$ cat src/rtl/axi_addr_sched.sv
// axi_addr_sched: round-robin scheduler feeding the AXI address-transaction FIFO.
// Arbitrates NREQ requesters into the single FIFO write port. Each requester is
// limited to MAX_OUTS outstanding transactions, and each completion return
// credits one back. A run/drain FSM lets software quiesce the address path.
//
// Ports:
//   clk, reset             clock, asynchronous active-high reset
//   sched_en               1 = run, 0 = stop granting and drain
//   req_valid/req_data     per-requester descriptor (97 bits each, requester i at [i*97 +: 97])
//   req_ready              one-hot accept strobe (combinational grant)
//   addrtrans_fifo_*       FIFO full input, write strobe and descriptor written
//   cpl_valid/cpl_req      completion return and owning requester
//   sched_state            00 IDLE, 01 RUN, 10 DRAIN
//   drain_done             one-cycle pulse, coincident with the first IDLE cycle after DRAIN
//   cpl_err                sticky completion-underflow / bad-index flag
module axi_addr_sched #(
  parameter int unsigned NREQ     = 4,
  parameter int unsigned REQ_W    = 2,
  parameter int unsigned MAX_OUTS = 8,
  parameter int unsigned CNT_W    = 4
) (
  input  logic                clk,
  input  logic                reset,
  input  logic                sched_en,
  input  logic [NREQ-1:0]     req_valid,
  input  logic [NREQ*97-1:0]  req_data,
  output logic [NREQ-1:0]     req_ready,
  input  logic                addrtrans_fifo_full,
  output logic                addrtrans_fifo_wr,
  output logic [96:0]         addrtrans_fifo_wrdata,
  input  logic                cpl_valid,
  input  logic [REQ_W-1:0]    cpl_req,
  output logic [1:0]          sched_state,
  output logic                drain_done,
  output logic                cpl_err
);

  typedef enum logic [1:0] {
    IDLE  = 2'b00,
    RUN   = 2'b01,
    DRAIN = 2'b10
  } state_t;

  state_t           state;
  logic [REQ_W-1:0] rr_ptr;
  logic [CNT_W-1:0] outs_cnt [NREQ];
  logic [CNT_W-1:0] cnt_nxt  [NREQ];

  logic [NREQ-1:0]  eligible;
  logic [REQ_W-1:0] winner;
  logic             found;
  logic             grant;
  logic             err_evt;
  logic             all_zero_nxt;

  always_comb begin
    for (int unsigned i = 0; i < NREQ; i++) begin
      eligible[i] = req_valid[i] && (outs_cnt[i] < CNT_W'(MAX_OUTS));
    end
  end

  // Search upward from rr_ptr+1, wrapping; first eligible index wins.
  always_comb begin
    found  = 1'b0;
    winner = '0;
    for (int unsigned k = 1; k <= NREQ; k++) begin
      int unsigned idx;
      idx = (32'(rr_ptr) + k) % NREQ;
      if (!found && eligible[idx]) begin
        found  = 1'b1;
        winner = REQ_W'(idx);
      end
    end
  end

  // sched_en gates the grant directly so no grant issues in the cycle it drops.
  assign grant = (state == RUN) && sched_en && !addrtrans_fifo_full && found;

  always_comb begin
    req_ready             = '0;
    addrtrans_fifo_wr     = 1'b0;
    addrtrans_fifo_wrdata = '0;
    if (grant) begin
      req_ready[winner]                 = 1'b1;
      addrtrans_fifo_wr                 = 1'b1;
      addrtrans_fifo_wrdata[89:0]       = req_data[32'(winner)*97 +: 90];
      addrtrans_fifo_wrdata[90 +: REQ_W] = winner;
    end
  end

  // Next outstanding counts; a grant and completion to the same requester cancel.
  always_comb begin
    err_evt      = cpl_valid && (32'(cpl_req) >= NREQ);
    all_zero_nxt = 1'b1;
    for (int unsigned i = 0; i < NREQ; i++) begin
      cnt_nxt[i] = outs_cnt[i];
      if (cpl_valid && (32'(cpl_req) == i) && (outs_cnt[i] == '0)) begin
        err_evt = 1'b1;
      end
      if (grant && (32'(winner) == i) && !(cpl_valid && (32'(cpl_req) == i))) begin
        cnt_nxt[i] = outs_cnt[i] + CNT_W'(1);
      end else if (!(grant && (32'(winner) == i)) && cpl_valid && (32'(cpl_req) == i)
                   && (outs_cnt[i] != '0)) begin
        cnt_nxt[i] = outs_cnt[i] - CNT_W'(1);
      end
      if (cnt_nxt[i] != '0) begin
        all_zero_nxt = 1'b0;
      end
    end
  end

  always_ff @(posedge clk or posedge reset) begin
    if (reset) begin
      state      <= IDLE;
      rr_ptr     <= REQ_W'(NREQ - 1);
      drain_done <= 1'b0;
      cpl_err    <= 1'b0;
      for (int unsigned i = 0; i < NREQ; i++) begin
        outs_cnt[i] <= '0;
      end
    end else begin
      drain_done <= 1'b0;
      for (int unsigned i = 0; i < NREQ; i++) begin
        outs_cnt[i] <= cnt_nxt[i];
      end
      if (grant) begin
        rr_ptr <= winner;
      end
      if (err_evt) begin
        cpl_err <= 1'b1;
      end
      case (state)
        IDLE:  if (sched_en) state <= RUN;
        RUN:   if (!sched_en) state <= DRAIN;
        DRAIN: begin
          if (sched_en) begin
            state <= RUN;
          end else if (all_zero_nxt) begin
            state      <= IDLE;
            drain_done <= 1'b1;
          end
        end
        default: state <= IDLE;
      endcase
    end
  end

  assign sched_state = state;

endmodule
$ cat config.mk
export PLATFORM = ihp-sg13g2
export DESIGN_NAME = axi_addr_sched
export DESIGN_NICKNAME = d
export VERILOG_FILES = /design/src/rtl/axi_addr_sched.sv
export SDC_FILE = /design/constraint.sdc
export NUM_CORES = 1
export LEC_CHECK = 0
export ABC_AREA = 1
export BUFFER_PORTS_ARGS = -buffer_cell sg13g2_buf_1
export CAP_MARGIN = 30
export CORE_AREA = 20 20 152 155
export CTS_BUF_LIST = sg13g2_buf_2 sg13g2_buf_4 sg13g2_buf_8
export DETAILED_ROUTE_END_ITERATION = 12
export DIE_AREA = 0 0 172 175
export HOLD_SLACK_MARGIN = 0.05
export PLACE_DENSITY = 0.95
export SLEW_MARGIN = 40
export SYNTH_ARGS = -nofsm -noshare
export SYNTH_HDL_FRONTEND = slang
export SYNTH_SLANG_ARGS = --single-unit
$ cat constraint.sdc
create_clock -name clk -period 2.8 [get_ports clk]
set_input_delay 0.28 -clock clk [delete_from_list [all_inputs] [get_ports clk]]
set_output_delay 0.28 -clock clk [all_outputs]
set_load 0.01 [all_outputs]
==> results of run 1 <==
[cell type report]
class                      instances  area share, %
inverter                          43           2.54
clock inverter                     2          0.107
clock buffer                       5          0.716
timing repair buffer             555           40.0
tie                                5          0.358
multi-input combinational        484           45.7
sequential                        22           10.6
[worst register-to-register path, delay by kind of cell, from the launching register on]
family,cells,stage delay (ns)
flip-flops,1,0.22
buffers and inverters,2,0.23
AND/OR/NAND/NOR,12,1.47
XOR/XNOR,1,0.18
[report_power, final]
part | switching, W | internal (W)
clock network | 0.0000719 | 0.0000680
registers | 0.0000825 | 0.000574
logic | 0.00223 | 0.00121
total | 0.00238 | 0.00186
[cell families after synthesis]
logic type | after synthesis
DFF | 22
AOI/OAI and AO/OA | 285
buffers and inverters | 103
xor gates and xnor gates | 9
and+or+nand+nor | 190
other | 1
[metrics by stage]
step | setup slack (ns) | instances
after floorplan | 1.05 | 614
after global placement | 0.409 | 1109
after detailed placement | 0.398 | 1109
after CTS | 0.167 | 1116
after global routing | 0.0312 | 1116
final | 0.231 | 1116
[timing repair]
item	CTS	global route
endpoints found under the setup margin	0	10
resized for setup	0	1
hold buffers	0	0
[metal layers]
metal	vias up	track usage [%]
Metal1	3302	-
Metal2	3116	38.2
Metal3	475	23.6
Metal4	20	3.42
Metal5	-	0.479
[flip-flops by register name (all words and copies together) (netlist names)]
| name | count |
|---|---|
| cpl_err | 1 |
| drain_done | 1 |
| outs_cnt | 16 |
| rr_ptr | 2 |
| sched_state | 2 |
[cell usage after synthesis, types with 8 or more instances]
cell | instances | area, um^2
nand2b_1 | 9 | 81.6
nor3_1 | 8 | 72.6
nand4_1 | 9 | 98.0
a21oi_1 | 104 | 943
nand3_1 | 41 | 372
dfrbpq_1 | 22 | 1080
nand2_1 | 78 | 566
nor2_1 | 27 | 196
a22oi_1 | 180 | 1950
xnor2_1 | 9 | 131
inv_1 | 34 | 185
buf_1 | 57 | 414
[final timing paths]
check,end,cells past startpoint
min in group asynchronous,outs_cnt[3]$_DFF_PP0_,2
worst min register to register,sched_state[0]$_DFFE_PP0P_,1
worst min-delay path,sched_state[0]$_DFFE_PP0P_,3
worst max register to register,drain_done$_DFF_PP0_,15
max in group asynchronous,outs_cnt[4]$_DFF_PP0_,4
worst max-delay path,addrtrans_fifo_wrdata[4],16
==> metrics.txt, run 1 <==
Worst slew margin=83.7%; worst path required time=2.52 ns; Post-CTS Setup Bufs=0; first-pass detailed-route iteration total=5; number of buffers created by CTS=5; highest metal used=Metal5; clock sinks=22; commonest non-fill, non-tap cell in the layout=buf_1; Starting Density=36.9%; Critical Path Start Type=flop; die area=30100 um^2; Register Area=1080 um^2; CP delay by family, top=buffers and inverters; Skew-Pair Late Insertion Delay=0.19 ns; wire length on Metal2=17100 um; DR vias=6913; cell mode on critical path=buf_1; Buffers & Inverters on Critical Path=6; main combinational cell family by area after synthesis=compound AO/OA/AOI/OAI gates; Antenna Cells=0; clock buffer depth=2; Critical Path Sink Type=primary output; hpwl dp=34600 um; clock root buffer=buf_4; Slew Viols, Final=0; placed inst area=10100 um^2; total gr overflow=0; crit path max-delay cell type=dfrbpq_1; status=completed; post-synthesis simple-gate area fraction=24.7%; core area=17400 um^2; Maximum Capacitance Violations=0; max-fanout violation count=0; PortBufs=471; final hold slack=0.273 ns; top_reg_cell synth=dfrbpq_1; setup TNS=0 ns; Ports=505; wirelength, routed=38000 um; Core Util, Final=58.3%; Metal4 WL post-DR=4390 um; die width=172 um; most frequent cells in the layout=buf_1, a22oi_1, a21oi_1, nand2_1, nand3_1; syn avg cell area=10.5 um^2; number of global-route vias before repair=6449; layout cell share with drive strength beyond 1=2.96%; Remaining DRCs=0; Routed Metal3 length=16200 um; routed vias/inst=6.19; Power per Cell Area=418 nW/um^2; filler instances=1061; first-pass GRT wire length=51800 um; worst vdd ir=16.8 mV; RR Startpoint=rr_ptr[0]$_DFFE_PP1P_; R2R Setup Slk=0.56 ns; nets=1515; LEAKAGE=489 nW; CP cell instances=buf_1, nand3_1, nand2_2, nand2_1, nand2_1, nand2_1, nand3_1, nand2_2, nor2_1, buf_2, buf_1, buf_1, buf_1, a22oi_1, a21oi_1, buf_1; initial antenna violation count=0; Crit Path Category=reg -> out; Final Hold Fails=0; Least-Margin Pin Slew=0.409 ns; Crit Path Max Fanout=8; post-synthesis mux area share=0%; P&R area growth vs syn=57.8%; Multi-input gate area=4630 um^2; Min-Delay Path Class=in -> reg; unique cell type count in the Yosys netlist=25; Tot Pwr=0.00424 W; Tapcells=0; Ys Warns=1; Worst EP arrival=2.29 ns; Final ANT Viol Nets=0; sequential-to-total area share from yosys stat=16.8%; maximum clock rate=0.389 GHz; Die Height=175 um; XOR/XNOR Fraction of Synth Area=2.03%; Cell Rows=35; H-tree levels=2; GRT Util Overall=16.0%; FF+latch count, synth=22; Iteration-0 DRC Markers=625; design area=10100 um^2; clock skew=0.00560 ns; Worst path max stage delay=0.22 ns; Setup Viol. Count Final=0; Mapped Cells=610; period utilization=91.8%; critical path startpoint=rr_ptr[0]$_DFFE_PP1P_; gpl congestion=0.761; largest net degree at the start of global routing=9; Final min period=2.57 ns; yosys stat area=6420 um^2; post-synthesis compound-gate area fraction=45.3%; clock slew at reported path FFs=0.05 ns; min-delay src=sched_en; wire per inst=34.1 um; CTS tree=done; synthesized area=6430 um^2; RSZ-0062 raised after global routing=no
(Power assumes the default switching activity.)
==> run 2, diff against run 1 <==
- CORE_AREA: 20 20 152 155 -> unset
- CORE_MARGIN: unset -> 30
- CORE_UTILIZATION: unset -> 40
- DIE_AREA: 0 0 172 175 -> unset
==> run 2 against run 1 <==
  * Hold slack better by 0.0077 ns
  * Final cell count is 0.36% higher
  * Critical path type unchanged
  * Largest cell class unchanged
  * Critical endpoint is now addrtrans_fifo_wrdata[48]
  * Non-clock buffer count is 4 higher
  * Routed wire length is 13% higher
  * Setup slack worse by 0.0066 ns
  * Sequential share of layout area is 0.15 points lower
  * Count of clock-buffer cells in the layout stayed put
  * Via count is 2.3% higher
==> metrics.txt, run 2 (synthesized netlist as in run 1, its figures left out) <==
Biggest register=outs_cnt; routed vias/inst=6.32; total gr overflow=0; Metal4 WL post-DR=4500 um; number of global-route vias before repair=6331; first-pass detailed-route iteration total=6; Least-Margin Pin Slew=0.392 ns; DR vias=7075; Worst EP arrival=2.30 ns; RSZ-0062 raised after global routing=no; GRT Util Overall=15.5%; clock slew at reported path FFs=0.05 ns; Ports=505; period utilization=92.0%; worst vdd ir=17.5 mV; first-pass GRT wire length=56200 um; LEAKAGE=385 nW; number of buffers created by CTS=5; PortBufs=471; core area=15700 um^2; clock buffer depth=2; commonest non-fill, non-tap cell in the layout=buf_1; initial antenna violation count=0; Starting Density=40.8%; Min-Delay Path Class=in -> reg; maximum clock rate=0.388 GHz; gpl congestion=0.833; status=completed; Critical Path Sink Type=primary output; most frequent cells in the layout=buf_1, a22oi_1, a21oi_1, nand2_1, nand3_1; Antenna Cells=0; wire length on Metal2=19600 um; max-fanout violation count=0; Crit Path Max Fanout=8; Final min period=2.58 ns; Maximum Capacitance Violations=0; largest net degree at the start of global routing=9; Routed Metal3 length=18600 um; H-tree levels=2; clock sinks=22; Critical Path Start Type=flop; clock skew=0.00842 ns; Core Util, Final=65.3%; nets=1519; hpwl dp=39900 um; Final Hold Fails=0; die width=187 um; max FFs per register=16; worst path required time=2.52 ns; wire per inst=38.5 um; post-CTS sizing=0; Tapcells=0; CTS tree=done; P&R area growth vs syn=60.0%; die area=34900 um^2; Worst slew margin=84.4%; wirelength, routed=43200 um; Final ANT Viol Nets=0; Die Height=187 um; Skew-Pair Late Insertion Delay=0.19 ns; Slew Viols, Final=0; layout cell share with drive strength beyond 1=4.55%; Iteration-0 DRC Markers=674; CTS Hold Bufs=0; Crit Path Category=reg -> out; setup TNS=0 ns; Setup Viol. Count Final=0; Power per Cell Area=433 nW/um^2; filler instances=923; clock root buffer=buf_4; Cell Rows=33; Remaining DRCs=0; Post-CTS Setup Bufs=0
-- run 2: cell count changes in the layout (fill, tap and decap cells not counted), sizes merged --
cell and delta:
buf +4
-- run 2: layout make-up --
cell class / count / area (um^2) / area share [%]
Inverter: 43 / 258 / 2.51
Clock inverter: 2 / 10.9 / 0.106
Tie cell: 5 / 36.3 / 0.353
Sequential cell: 22 / 1080 / 10.5
Clock buffer: 5 / 72.6 / 0.706
Multi-Input combinational cell: 484 / 4640 / 45.1
Timing Repair Buffer: 559 / 4190 / 40.7
-- run 2: power by group --
group          switching [W]  internal, W
clock network      0.0000704    0.0000680
registers          0.0000872     0.000574
logic                0.00225      0.00140
total                0.00241      0.00205
-- run 2: final timing paths --
| check | from | to | slack (ns) | cells past startpoint |
|---|---|---|---|---|
| worst max register to register | rr_ptr[0]$_DFFE_PP1P_ | sched_state[1]$_DFFE_PP0P_ | 0.59 | 17 |
| max in group asynchronous | reset | outs_cnt[13]$_DFF_PP0_ | 2.03 | 3 |
| worst min-delay path | sched_en | sched_state[0]$_DFFE_PP0P_ | 0.28 | 3 |
| min in group asynchronous | reset | outs_cnt[3]$_DFF_PP0_ | 0.46 | 2 |
| worst min register to register | sched_state[1]$_DFFE_PP0P_ | sched_state[0]$_DFFE_PP0P_ | 0.29 | 1 |
| worst max-delay path | rr_ptr[0]$_DFFE_PP1P_ | addrtrans_fifo_wrdata[48] | 0.22 | 16 |
-- run 2: routing by layer --
metal | up-vias | share of wire, % | GRT usage (%)
Metal5 | - | 1.0 | 0.582
Metal4 | 20 | 10 | 3.11
Metal3 | 503 | 43 | 22.7
Metal2 | 3234 | 45 | 37.6
Metal1 | 3318 | - | -
-- run 2: worst max-delay path, stage by stage (launching register included) --
cell and delay [ns]:
dfrbpq_1 0.23, inv_2 0.05, buf_1 0.15, nand3_1 0.14
nand2_2 0.08, nor2_1 0.06, nor2_1 0.08, nand2_1 0.07
nand3_1 0.05, nand2_2 0.14, nor2_2 0.15, buf_1 0.20
buf_1 0.20, buf_1 0.19, a22oi_1 0.09, a21oi_1 0.10
buf_1 0.12
-- run 2: stage by stage --
stage / hold slack, ns / setup WS [ns] / std cells / cell area (um^2) / total power [W]
finish: 0.280 / 0.224 / 1120 / 10300 / 0.00445
global route: 0.275 / 0.0599 / 1120 / 10300 / 0.00483
CTS: 0.273 / 0.0920 / 1120 / 10300 / 0.00436
detailed placement: 0.283 / 0.326 / 1113 / 10200 / 0.00421
global placement: 0.282 / 0.390 / 1113 / 10200 / 0.00411
floorplan: 0.294 / 1.05 / 614 / 6460 / 0.00292
==> run 3, diff against run 2 <==
- ABC_CLOCK_PERIOD_IN_PS: unset -> 2880
- CELL_PAD_IN_SITES_DETAIL_PLACEMENT: unset -> 2
- CELL_PAD_IN_SITES_GLOBAL_PLACEMENT: unset -> 2
- CORE_UTILIZATION: 40 -> 16
- PLACE_DENSITY: 0.95 -> 0.94
- clock period: 2.8 -> 2.88 ns (I/O delays scaled with it)
==> run 3 against run 2 <==
  * Via count is 3.4% lower
  * Sequential share of layout area is 0.063 points higher
  * Clock power up 53%
  * Clock skew fell by 0.0058 ns
  * Critical endpoint is now addrtrans_fifo_wrdata[4]
  * Largest power group unchanged
==> metrics.txt, run 3 (synthesized netlist as in run 1, its figures left out) <==
maximum clock rate=0.393 GHz; Maximum Capacitance Violations=0; filler instances=3124; clock buffer depth=2; LEAKAGE=1810 nW; Sw Ratio=57.1%; Starting Density=16.3%; final worst slack=0.336 ns; Logic pwr share=80.8%; Least-Margin Pin Slew=0.424 ns; clock root buffer=buf_8; CP cell instances=buf_1, xnor2_1, a21oi_1, nor2_1, nand2_1, nand3_1, nand2_2, nor2_1, buf_4, buf_1, buf_1, a22oi_1, a21oi_1, buf_1; wirelength, routed=49900 um; Die Height=260 um; layout cell share with drive strength beyond 1=3.31%; Crit Path Category=reg -> out; nets=1517; max FFs per register=16; commonest non-fill, non-tap cell in the layout=buf_1; PortBufs=471; wire length on Metal2=26500 um; RSZ-0062 raised after global routing=no; crit path max-delay cell type=dfrbpq_1; setup TNS=0 ns; highest metal used=Metal5; Worst path max stage delay=0.21 ns; clock power share=4.8%; Tapcells=0; Critical Path Sink Type=primary output; total gr overflow=0; Routed Metal3 length=22300 um; H-tree levels=2; number of global-route vias before repair=6971; Biggest register=outs_cnt; worst path required time=2.59 ns; Crit Path Max Fanout=8; Hold Path End=sched_state[0]$_DFFE_PP0P_; Metal4 WL post-DR=1090 um; wire per inst=44.6 um; max-fanout violation count=0; number of buffers created by CTS=5; Skew-Pair Late Insertion Delay=0.14 ns; gpl congestion=0.702; Power per Cell Area=436 nW/um^2; P_sw=0.00255 W; cell mode on critical path=buf_1; Antenna Cells=0; R2R Setup Slk=0.44 ns; die width=260 um; placed inst area=10100 um^2; design area=10200 um^2; routed vias/inst=6.11; clock slew at reported path FFs=0.03 ns; Flop pwr share=14.5%; Final min period=2.54 ns; period utilization=88.3%; cell internal pwr=0.00191 W; Min-Delay Path Class=reg -> reg; Final ANT Viol Nets=0; clock sinks=22; initial antenna violation count=2; DR vias=6835; CTS tree=done; Reg2Reg Depth=19; clock skew=0.00257 ns; Hold Path Cell Cnt=1; RR Startpoint=rr_ptr[0]$_DFFE_PP1P_; P&R area growth vs syn=59.1%; most frequent cells in the layout=buf_1, a22oi_1, a21oi_1, nand2_1, nand3_1; Iteration-0 DRC Markers=579; Remaining DRCs=0; core area=39300 um^2; Slew Viols, Final=0; Setup Viol. Count Final=0; Worst slew margin=83.1%; first-pass GRT wire length=66900 um; hpwl dp=45600 um; die area=67800 um^2; status=completed; GRT Util Overall=9.17%; Cell Rows=52; worst vdd ir=5.86 mV; pre-CTS setup slack=0.309 ns; end of the worst register-to-register path=sched_state[1]$_DFFE_PP0P_; first-pass detailed-route iteration total=4; Final Hold Fails=0; Critical Path Start Type=flop; Worst EP arrival=2.26 ns; largest net degree at the start of global routing=9; Ports=505; min-delay src=sched_state[1]$_DFFE_PP0P_
run 3: cell count changes in the layout (fill, tap and decap cells not counted), sizes merged:
cell	before	now
buf	564	562
run 3: worst max-delay path: cells and delay by family, from the launching register on:
family,cells,cell delay [ns]
AO/OA/AOI/OAI,3,0.35
flip-flops,1,0.21
XOR/XNOR,1,0.21
buffers and inverters,5,0.87
AND/OR/NAND/NOR,5,0.48
run 3: metal layers:
layer   track usage, %  vias up
Metal1               -     3301
Metal2            22.8     3387
Metal3            14.6      145
Metal4           0.194        2
Metal5               0        -
run 3: layout make-up:
| type | count | area (um^2) | share of cell area (%) |
|---|---|---|---|
| Multi-Input combinational cell | 484 | 4630 | 45.3 |
| Timing Repair Buffer | 557 | 4090 | 40.0 |
| Sequential cell | 22 | 1080 | 10.5 |
| Inverter | 43 | 258 | 2.52 |
| Clock buffer | 5 | 118 | 1.15 |
| Tie cell | 5 | 36.3 | 0.355 |
| Clock inverter | 2 | 10.9 | 0.106 |
run 3: metrics by stage:
| step | instances | util [%] | total power [W] | hold WS [ns] |
|---|---|---|---|---|
| detailed placement | 1111 | 25.6 | 0.00422 | 0.289 |
| global route | 1118 | 26.0 | 0.00489 | 0.313 |
| global placement | 1111 | 25.6 | 0.00408 | 0.284 |
| finish | 1118 | 26.0 | 0.00446 | 0.296 |
| floorplan | 614 | - | 0.00284 | 0.294 |
| CTS | 1118 | 26.0 | 0.00444 | 0.298 |
run 3: power groups by stage:
stage / combinational [W] / sequential, W / clock, W
after global placement: 0.00345 / 0.000638 / 0
final: 0.00360 / 0.000644 / 0.000212
after global routing: 0.00400 / 0.000656 / 0.000226
after floorplan: 0.00223 / 0.000614 / 0
after CTS: 0.00358 / 0.000644 / 0.000215
after detailed placement: 0.00357 / 0.000647 / 0
run 3: how the worst max path moves through the flow:
stage,startpoint,to,slack [ns],depth (start not counted)
6_report,rr_ptr[0]$_DFFE_PP1P_,addrtrans_fifo_wrdata[4],0.34,14
2_1_floorplan,req_valid[2],sched_state[1]$_DFFE_PP0P_,1.12,18
4_1_cts,rr_ptr[0]$_DFFE_PP1P_,addrtrans_fifo_wrdata[83],0.15,14
3_3_place_gp,rr_ptr[0]$_DFFE_PP1P_,addrtrans_fifo_wrdata[23],0.39,13
5_1_grt,rr_ptr[0]$_DFFE_PP1P_,addrtrans_fifo_wrdata[38],0.10,15
3_5_place_dp,rr_ptr[0]$_DFFE_PP1P_,addrtrans_fifo_wrdata[83],0.31,14
run 3: repair_timing:
item,in CTS,in global routing
gates resized for setup,0,1
endpoints found under the setup margin,0,6
setup buffers,0,0
hold buffers,0,0
hold endpoints to repair,0,0
